`config.mk`:
```
export PLATFORM = asap7
export DESIGN_NAME = dlfloat_dot_seq
export DESIGN_NICKNAME = d
export VERILOG_FILES = /design/src/rtl/dlfloat_dot_seq.sv
export SDC_FILE = /design/constraint.sdc
export NUM_CORES = 1
export LEC_CHECK = 0
export ABC_AREA = 1
export BUFFER_PORTS_ARGS = -buffer_cell BUFx2_ASAP7_75t_R
export CORE_MARGIN = 1
export CORE_UTILIZATION = 40
export CORNER = BC
export CTS_BUF_LIST = BUFx8_ASAP7_75t_R
export DETAILED_ROUTE_END_ITERATION = 10
export MAX_ROUTING_LAYER = M5
export SETUP_SLACK_MARGIN = 5.0
export SLEW_MARGIN = 0
export SYNTH_ARGS = -nofsm -noshare
export SYNTH_HDL_FRONTEND = slang
export SYNTH_SLANG_ARGS = --single-unit
export TNS_END_PERCENT = 50
```
`constraint.sdc`:
```
# times in ps, capacitances in fF
create_clock -name clk -period 1210 [get_ports clk]
set_input_delay 60.5 -clock clk [delete_from_list [all_inputs] [get_ports clk]]
set_output_delay 60.5 -clock clk [all_outputs]
set_load 2 [all_outputs]
```
`src/rtl/dlfloat_dot_seq.sv`:
```
// DLFloat16 dot-product engine: VLEN operand pairs (A then B) are multiplied and accumulated.
// Latency: B accepted at edge k -> product at k+1 -> accumulator at k+2; the last term raises out_valid after k+2.
// Backpressure: in_ready is high only in OP_A/OP_B; the OUT state holds the result stable until the consumer takes it.
//
// Ports: clk, rst_n (async, active-low), acc_clr (sync abort), in_valid/in_ready/in_data (operand stream),
//        out_valid/out_ready/out_data (result stream, 16 bits, or 8 bits high-byte-first with DLDOT_BYTE_SERIAL_EN).
// Optional feature macro: DLDOT_BYTE_SERIAL_EN.
module dlfloat_dot_seq #(
  parameter int VLEN  = 4,
  parameter int CNT_W = 8
) (
  input  logic        clk,
  input  logic        rst_n,
  input  logic        acc_clr,
  input  logic        in_valid,
  output logic        in_ready,
  input  logic [15:0] in_data,
  output logic        out_valid,
  input  logic        out_ready,
`ifdef DLDOT_BYTE_SERIAL_EN
  output logic [7:0]  out_data
`else
  output logic [15:0] out_data
`endif
);

  typedef enum logic [2:0] {S_OP_A, S_OP_B, S_MUL, S_ACC, S_OUT} state_t;

  state_t           r_state;
  logic [15:0]      r_a, r_b, r_prod, r_acc, r_res;
  logic [CNT_W-1:0] r_cnt;
  logic             r_out_valid;
`ifdef DLDOT_BYTE_SERIAL_EN
  logic             r_phase;  // 0: high byte on the port, 1: low byte
`endif

  // ---------------- multiplier ----------------
  logic [9:0]  w_ma, w_mb;
  logic [10:0] w_ph;    // product bits [19:9]; bit 10 is the carry
  logic [7:0]  w_esum;  // ea+eb+carry, exponent is w_esum-31
  logic [15:0] w_mul;

  always_comb begin
    w_ma   = {1'b1, r_a[8:0]};
    w_mb   = {1'b1, r_b[8:0]};
    w_ph   = 11'(({10'd0, w_ma} * {10'd0, w_mb}) >> 9);
    w_esum = {2'b00, r_a[14:9]} + {2'b00, r_b[14:9]} + {7'd0, w_ph[10]};
    w_mul  = 16'h0000;
    if (r_a[14:9] == 6'h3F || r_b[14:9] == 6'h3F)
      w_mul = 16'hFFFF;
    else if (r_a == 16'h0000 || r_b == 16'h0000)
      w_mul = 16'h0000;
    else if (w_esum < 8'd32 || w_esum > 8'd93)  // exponent outside 1..62
      w_mul = 16'hFFFF;
    else
      w_mul = {r_a[15] ^ r_b[15], w_esum[5:0] - 6'd31, w_ph[10] ? w_ph[9:1] : w_ph[8:0]};
  end

  // ---------------- adder (acc + prod) ----------------
  logic        w_acc_big;
  logic [15:0] w_big, w_sml, w_add;
  logic [5:0]  w_d;
  logic [9:0]  w_ms;
  logic [10:0] w_sum;
  logic [3:0]  w_pos, w_shift;
  logic [8:0]  w_norm;

  always_comb begin
    // Magnitude order of {exp,mant} equals order of the encoded bits [14:0].
    w_acc_big = (r_acc[14:0] >= r_prod[14:0]);
    w_big     = w_acc_big ? r_acc : r_prod;
    w_sml     = w_acc_big ? r_prod : r_acc;
    w_d       = w_big[14:9] - w_sml[14:9];
    w_ms      = {1'b1, w_sml[8:0]} >> w_d;
    if (w_big[15] == w_sml[15])
      w_sum = {2'b01, w_big[8:0]} + {1'b0, w_ms};
    else
      w_sum = {2'b01, w_big[8:0]} - {1'b0, w_ms};
    w_pos = 4'd0;
    for (int i = 0; i < 10; i++)
      if (w_sum[i]) w_pos = 4'(i);
    w_shift = 4'd9 - w_pos;
    w_norm  = 9'(w_sum[9:0] << w_shift);
    w_add   = 16'h0000;
    if (r_acc == 16'hFFFF || r_prod == 16'hFFFF)
      w_add = 16'hFFFF;
    else if (r_acc == 16'h0000)
      w_add = r_prod;
    else if (r_prod == 16'h0000)
      w_add = r_acc;
    else if (w_sum == 11'd0)
      w_add = 16'h0000;
    else if (w_sum[10]) begin
      // carry out: shift right one, exponent up; saturate to the special value
      if (w_big[14:9] >= 6'd62) w_add = 16'hFFFF;
      else                      w_add = {w_big[15], w_big[14:9] + 6'd1, w_sum[9:1]};
    end else if ({2'b00, w_shift} >= w_big[14:9])
      w_add = 16'h0000;  // renormalisation would underflow the exponent: flush to zero
    else
      w_add = {w_big[15], w_big[14:9] - {2'b00, w_shift}, w_norm};
  end

  // ---------------- control ----------------
  always_ff @(posedge clk or negedge rst_n) begin
    if (!rst_n) begin
      r_state     <= S_OP_A;
      r_a         <= 16'h0000;
      r_b         <= 16'h0000;
      r_prod      <= 16'h0000;
      r_acc       <= 16'h0000;
      r_res       <= 16'h0000;
      r_cnt       <= '0;
      r_out_valid <= 1'b0;
`ifdef DLDOT_BYTE_SERIAL_EN
      r_phase     <= 1'b0;
`endif
    end else if (acc_clr) begin
      r_state     <= S_OP_A;
      r_acc       <= 16'h0000;
      r_cnt       <= '0;
      r_out_valid <= 1'b0;
`ifdef DLDOT_BYTE_SERIAL_EN
      r_phase     <= 1'b0;
`endif
    end else begin
      case (r_state)
        S_OP_A: if (in_valid) begin
          r_a     <= in_data;
          r_state <= S_OP_B;
        end
        S_OP_B: if (in_valid) begin
          r_b     <= in_data;
          r_state <= S_MUL;
        end
        S_MUL: begin
          r_prod  <= w_mul;
          r_state <= S_ACC;
        end
        S_ACC: begin
          r_acc <= w_add;
          r_cnt <= r_cnt + CNT_W'(1);
          if (r_cnt == CNT_W'(VLEN - 1)) begin
            r_res       <= w_add;
            r_out_valid <= 1'b1;
            r_state     <= S_OUT;
          end else begin
            r_state <= S_OP_A;
          end
        end
        S_OUT: if (out_ready) begin
`ifdef DLDOT_BYTE_SERIAL_EN
          if (!r_phase) begin
            r_phase <= 1'b1;
          end else begin
            r_phase     <= 1'b0;
            r_out_valid <= 1'b0;
            r_acc       <= 16'h0000;
            r_cnt       <= '0;
            r_state     <= S_OP_A;
          end
`else
          r_out_valid <= 1'b0;
          r_acc       <= 16'h0000;
          r_cnt       <= '0;
          r_state     <= S_OP_A;
`endif
        end
        default: r_state <= S_OP_A;
      endcase
    end
  end

  assign in_ready  = (r_state == S_OP_A) || (r_state == S_OP_B);
  assign out_valid = r_out_valid;
`ifdef DLDOT_BYTE_SERIAL_EN
  assign out_data  = r_phase ? r_res[7:0] : r_res[15:8];
`else
  assign out_data  = r_res;
`endif

endmodule

```
==> results of run 1 <==
## layout by cell type, fill, tap and decap left out, drive strengths merged, types with 59 or more instances in the layout
cell type,netlist,layout
OAI21,112,112
AO21,116,116
AOI21,123,123
AND2,59,59
XOR2,76,76
TIEHI,1,92
NAND2,179,179
OA21,61,61
FA,65,65
NOR2,205,205
INV,248,251
DFFASRHQN,92,92
## final cells by class
type / count / area (sq um)
tie cells: 92 / 4.02
repair buffers: 40 / 2.95
fillers: 2334 / 264
clock inverters: 5 / 0.919
flip-flops and latches: 92 / 34.9
well taps: 158 / 4.61
clock buffers: 11 / 1.92
inverters: 248 / 11.0
multi-input cells: 1173 / 132
## kinds of logic after synthesis
logic type	synth area share, %
AND/OR/NAND/NOR	27.9
AO/OA/AOI/OAI	27.4
buffers and inverters	9.22
XOR/XNOR	8.90
flip-flops	19.0
adder cells (fa/ha/maj)	7.51
other	0.0238
## flip-flops by register name, summed over array words and instances, names as in the netlist
name	count
r_acc	16
out_valid	1
r_prod	16
r_b	16
r_state	3
r_a	16
out_data	16
r_cnt	8
## worst reg2reg max path, delay by kind of cell, from the launching register on
kind / cells / stage delay (ps)
adder cells (fa/ha/maj): 3 / 77
flip-flops: 1 / 74
AO/OA/AOI/OAI: 15 / 293
AND/OR/NAND/NOR: 13 / 281
XOR/XNOR: 2 / 82
buffers and inverters: 6 / 141
## cells in the mapped netlist, drive strengths merged
cell / n / area (sq um)
XNOR2: 26 / 4.17
OA21: 61 / 6.23
AOI21: 123 / 14.3
AO221: 3 / 0.437
AOI22: 17 / 2.48
AND5: 9 / 1.05
OR4: 7 / 0.714
OR5: 6 / 0.700
INV: 248 / 11.0
NOR2: 205 / 18.4
NOR3: 7 / 1.12
AND4: 15 / 1.53
AND3: 34 / 2.97
MAJ: 4 / 0.525
OA22: 1 / 0.146
XOR2: 76 / 12.2
AO22: 3 / 0.394
OR3: 2 / 0.175
AO32: 3 / 0.350
DFFASRHQN: 92 / 34.9
AND2: 59 / 5.16
AOI211: 7 / 1.22
OAI22: 9 / 1.31
TIEHI: 1 / 0.0437
AO21: 116 / 10.1
OA211: 2 / 0.233
OR2: 3 / 0.262
BUF: 76 / 5.95
NAND3: 19 / 3.18
NAND2: 179 / 16.1
OAI21: 112 / 13.1
FA: 65 / 13.3
## metrics by stage
step	setup slack [ps]	utilization [%]	hold WS, ps	std cells
6_report	247	42.1	26.8	1819
5_1_grt	202	42.1	25.5	1819
4_1_cts	254	42.1	26.4	1819
3_5_place_dp	255	41.5	40.1	1803
3_3_place_gp	263	41.5	39.8	1803
2_1_floorplan	355	-	38.5	1681
## metal layers
layer | vias to the layer above | routed length (um) | track usage, %
M7 | - | 0 | -
M6 | 0 | 0 | -
M5 | 0 | 37 | 1.01
M4 | 43 | 287 | 1.88
M3 | 619 | 1930 | 17.6
M2 | 7455 | 1600 | 21.0
M1 | 5024 | - | -
## path summary, 6_finish.rpt
kind,from,to,slack (ps),cells past startpoint
hold reg to reg,r_cnt[1],r_cnt[1],40,1
hold / removal,rst_n,out_data[15],27,1
min in group clk,in_data[2],r_b[2],30,2
max in group asynchronous,rst_n,r_b[7],1060,2
setup / recovery,r_prod[9],r_acc[6],247,39
setup reg to reg,r_prod[9],r_acc[6],247,39
==> key figures, run 1 <==
Clock network
  • Worst-Skew Late Latency: 43 ps
  • H-tree levels: 3
  • Clock root buffer: BUFx8
  • Maximum buffer depth of the clock tree: 2
  • CTS sink count: 92
  • Clock slew at reported path FFs: about 15 ps
  • Hold Buf Count CTS: 0
  • Post_cts resized: 0
  • CTS buffer count: 9
  • Postcts setup bufs: 0
  • CTS tree: done

STA
  • Max Freq: 1040 MHz
  • Max_slew headroom: between 20% and 30%
  • TNS Setup: 0 ps
  • Final hold vios: 0
  • Fin crit share: between 70% and 80%
  • Final-report max-slew violation count: 0
  • RSZ-0062 raised after global routing: no
  • Final setup fails: 0
  • Worst slew pin tran: about 230 ps
  • Setup Skew: ~3 ps
  • Final Critical Period: 963 ps

Routing
  • Vias per cell: around 7.2
  • WL final: roughly 3900 um
  • Drt drc: 0
  • Vias: between 10000 and 15000
  • WL/cell: 2.12 um
  • TritonRoute pass-1 iters: 4
  • Final ANT Viol Nets: 0
  • 1st-iter DRT viols: 228

Die
  • Total core area: 456 sq um
  • Total Die Area: 549 sq um
  • Initial Util: between 40% and 50%
  • Die X: 23.4 um
  • Row cnt: 79
  • Die height: about 23 um
  • Top Ports: 39

Finish
  • Antenna Cells: 0
  • Share of post-route cells with drive strength above 1: between 10% and 20%
  • Design area: 192 sq um
  • Nets: approximately 1700
  • Area Growth Syn to Fin: 4.59%

Setup path
  • Slowest CP cell: DFFASRHQNx1
  • CP Capture Type: flip-flop
  • Most used cell, CP: OAI21x1
  • Crit-path max FO: 26
  • CP delay by family, top: compound AO/OA/AOI/OAI gates
  • Req. time, crit path: 1238 ps
  • Slowest stage delay, CP: 74 ps
  • CP Launch Type: flip-flop
  • CP Class: reg2reg
  • CP Data Arrival Time: between 900 and 1000 ps
  • Worst path bufs/invs: 6

Logic synthesis
  • Synthesized instance count: roughly 1600
  • Register area share after synthesis: 19.0%
  • Synth Register Bits: between 90 and 100
  • Yosys warns: 1
  • Synthesized cell area: roughly 180 sq um
  • Cell variety after synth: 41
  • Mean post-synth cell area: 0.116 sq um

GRT
  • Total Routing Usage GR: 11.2%
  • Largest net degree at the start of global routing: between 60 and 70
  • Global route total overflow: 0
  • Vias in the first global route: 12200
  • First-pass GRT wire length: 6250 um

Place
  • Hpwl dp: between 3000 and 4000 um
  • Cell Area, Placed: around 190 sq um
  • Global placer's final weighted congestion: 0.650
  • Port bufs: 38

Status
  • Status: finished, final reports clean

Flow run
  • # Max-Cap Violations: 0

Worst hold path
  • Worst Hold Class: in2async
Power of run 1 is left out: the tool's default activity adds up to more than one toggle a clock period on the data nets, which glitch-free logic cannot reach.
==> run 2, diff against run 1 <==
==> constraint.sdc (replaced) <==
# times in ps, capacitances in fF
create_clock -name clk -period 856 [get_ports clk]
set_input_delay 42.8 -clock clk [delete_from_list [all_inputs] [get_ports clk]]
set_output_delay 42.8 -clock clk [all_outputs]
set_load 2 [all_outputs]
==> run 2 against run 1 <==
Die area unchanged; global-route usage up 0.071 points; final cell count increased by 5.8%; sequential share of layout area shrank 0.91 points; via count grew 2.2%; count of clock-buffer cells in the layout down 2; highest routed layer unchanged.
==> key figures, run 2 (synthesized netlist as in run 1, its figures left out) <==
Status
  • Status: finished, final reports clean

Clock network
  • Hold Buf Count CTS: 0 (unchanged)
  • Maximum buffer depth of the clock tree: 2 (unchanged)
  • CTS buffer count: 9 (unchanged)
  • Clock slew at reported path FFs: 17 ps (+2 ps)
  • H-tree levels: 3 (unchanged)
  • CTS tree: done
  • CTS sink count: 92 (unchanged)
  • Clock root buffer: BUFx8
  • Worst-Skew Late Latency: 44 ps (about the same)

Place
  • Global placer's final weighted congestion: 0.664 (+2.3%)
  • Cell Area, Placed: 193 sq um (+1.8%)
  • Port bufs: 38 (unchanged)
  • Hpwl dp: 3210 um (+2.4%)

Die
  • Top Ports: 39 (unchanged)
  • Row cnt: 79 (unchanged)
  • Die height: 23.4 um (unchanged)
  • Die X: 23.4 um (unchanged)
  • Total Die Area: 549 sq um (unchanged)
  • Total core area: 456 sq um (unchanged)
  • Initial Util: 40.3% (unchanged)

Finish
  • Core Util, Final: 44.4% (+2.2 points)
  • Area Growth Syn to Fin: 10.1%
  • Leading cell types in the layout, fill and taps excluded: 239 x INVx1, 196 x NOR2x1, 171 x NAND2x1, 123 x AOI21x1, 116 x AO21x1
  • Share of post-route cells with drive strength above 1: 23.8% (+5.3 points)
  • Nets: 1848 (+6.1%)
  • Multi-input logic area: 132 sq um (about the same)
  • Area occupied by registers: 34.9 sq um (unchanged)
  • Leading cell type in the layout, fill and taps excluded: INVx1
  • Antenna Cells: 0 (unchanged)
  • Design area: 202 sq um (+5.3%)
  • Filler instances: 2374 (+1.7%)

GRT
  • Largest net degree at the start of global routing: 52 (-25%)
  • First-pass GRT wire length: 6290 um (+0.69%)
  • Global route total overflow: 0 (unchanged)
  • Vias in the first global route: 12300 (+0.99%)
  • Total Routing Usage GR: 11.2% (+0.071 points)

STA
  • Fin crit share: 96.2% (+17 points)
  • Final setup fails: 0 (unchanged)
  • Worst slew pin tran: 219 ps (-7.52 ps)
  • Final Critical Period: 824 ps (-140 ps)
  • RSZ-0062 raised after global routing: no
  • Setup Skew: 3.80 ps (+0.757 ps)
  • Max_slew headroom: 31.5% (+2.3 points)
  • Final hold vios: 0 (unchanged)
  • Final Hold Slack: 11.4 ps (-15.4 ps)
  • Final-report max-slew violation count: 0 (unchanged)
  • Max Freq: 1210 MHz (+17%)

Setup path
  • Slowest stage delay, CP: 56 ps (-18 ps)
  • Most used cell, CP: FAx1
  • CP Launch Type: flip-flop
  • CP Class: reg2reg
  • Levels on crit path: 40 (+2.6%)
  • Slowest CP cell: DFFASRHQNx1
  • CP Capture Type: flip-flop
  • Req. time, crit path: 883 ps (-354 ps)
  • CP delay by family, top: adder cells
  • Crit-path max FO: 8 (-69%)
  • Worst path bufs/invs: 13 (+7)
  • CP Data Arrival Time: 851 ps (-140 ps)
  • R2R cell count: 40 (+2.6%)

Worst hold path
  • WHS Path Cells: 2
  • Worst Hold Class: in2reg

Routing
  • DR top layer: M5
  • Vias per cell: 6.98 (-3.4%)
  • Vias: 13400 (+2.2%)
  • Wl on M2: 1610 um (+0.50%)
  • M4 Routed Length: 264 um (-8.0%)
  • Final ANT Viol Nets: 0 (unchanged)
  • WL final: 3920 um (+1.6%)
  • Total length of routed M3 wires: 2010 um (+4.2%)
  • 1st-iter DRT viols: 361 (+58%)
  • WL/cell: 2.04 um (-4.0%)
  • TritonRoute pass-1 iters: 4 (unchanged)
  • Drt drc: 0 (unchanged)

Flow run
  • # Max-Cap Violations: 0 (unchanged)
==> run 2: cell count changes in the layout (fill, tap and decap cells not counted), sizes merged <==
cell	previous run	this run
BUF	51	155
INV	251	252
CKINVDC	2	3
==> run 2: area by class of cell <==
class | count | area share (%)
Clock buffer | 9 | 0.778
Clock inverter | 7 | 0.677
Inverter | 248 | 5.48
Multi-Input combinational cell | 1173 | 65.2
Sequential cell | 92 | 17.2
Tap cell | 158 | 2.28
Tie cell | 92 | 1.99
Timing Repair Buffer | 146 | 6.33
==> run 2: what timing repair did <==
action                     4_1_cts  5_1_grt
setup endpoints to repair       13       44
setup buffers                    8       60
gates resized for setup          1        8
gates cloned                     0        0
hold endpoints to repair         0        0
pin swaps                        4       28
==> run 2: routing by layer <==
| metal | global-route usage [%] | up-vias |
|---|---|---|
| M7 | - | - |
| M1 | - | 5235 |
| M4 | 1.17 | 28 |
| M6 | - | 0 |
| M2 | 21.6 | 7589 |
| M5 | 0.964 | 0 |
| M3 | 18.0 | 576 |
==> run 2: path summary, 6_finish.rpt <==
kind,from,to,slack (ps)
setup reg to reg,r_b[2],r_prod[12],32
max in group asynchronous,rst_n,r_b[0],710
hold reg to reg,r_cnt[1],r_cnt[1],40
setup / recovery,r_b[2],r_prod[12],32
min in group asynchronous,rst_n,r_cnt[3],22
hold / removal,in_data[14],r_b[14],11
==> run 2: per-stage QoR <==
step	TNS, ps	std cells	setup slack [ps]
after global placement	-7.70	1841	-7.70
after CTS	0	1865	7.71
after floorplan	0	1681	5.07
final	0	1925	32.2
after global routing	0	1925	1.53
after detailed placement	-12.2	1841	-12.2
Power of run 2 is left out for the same reason.
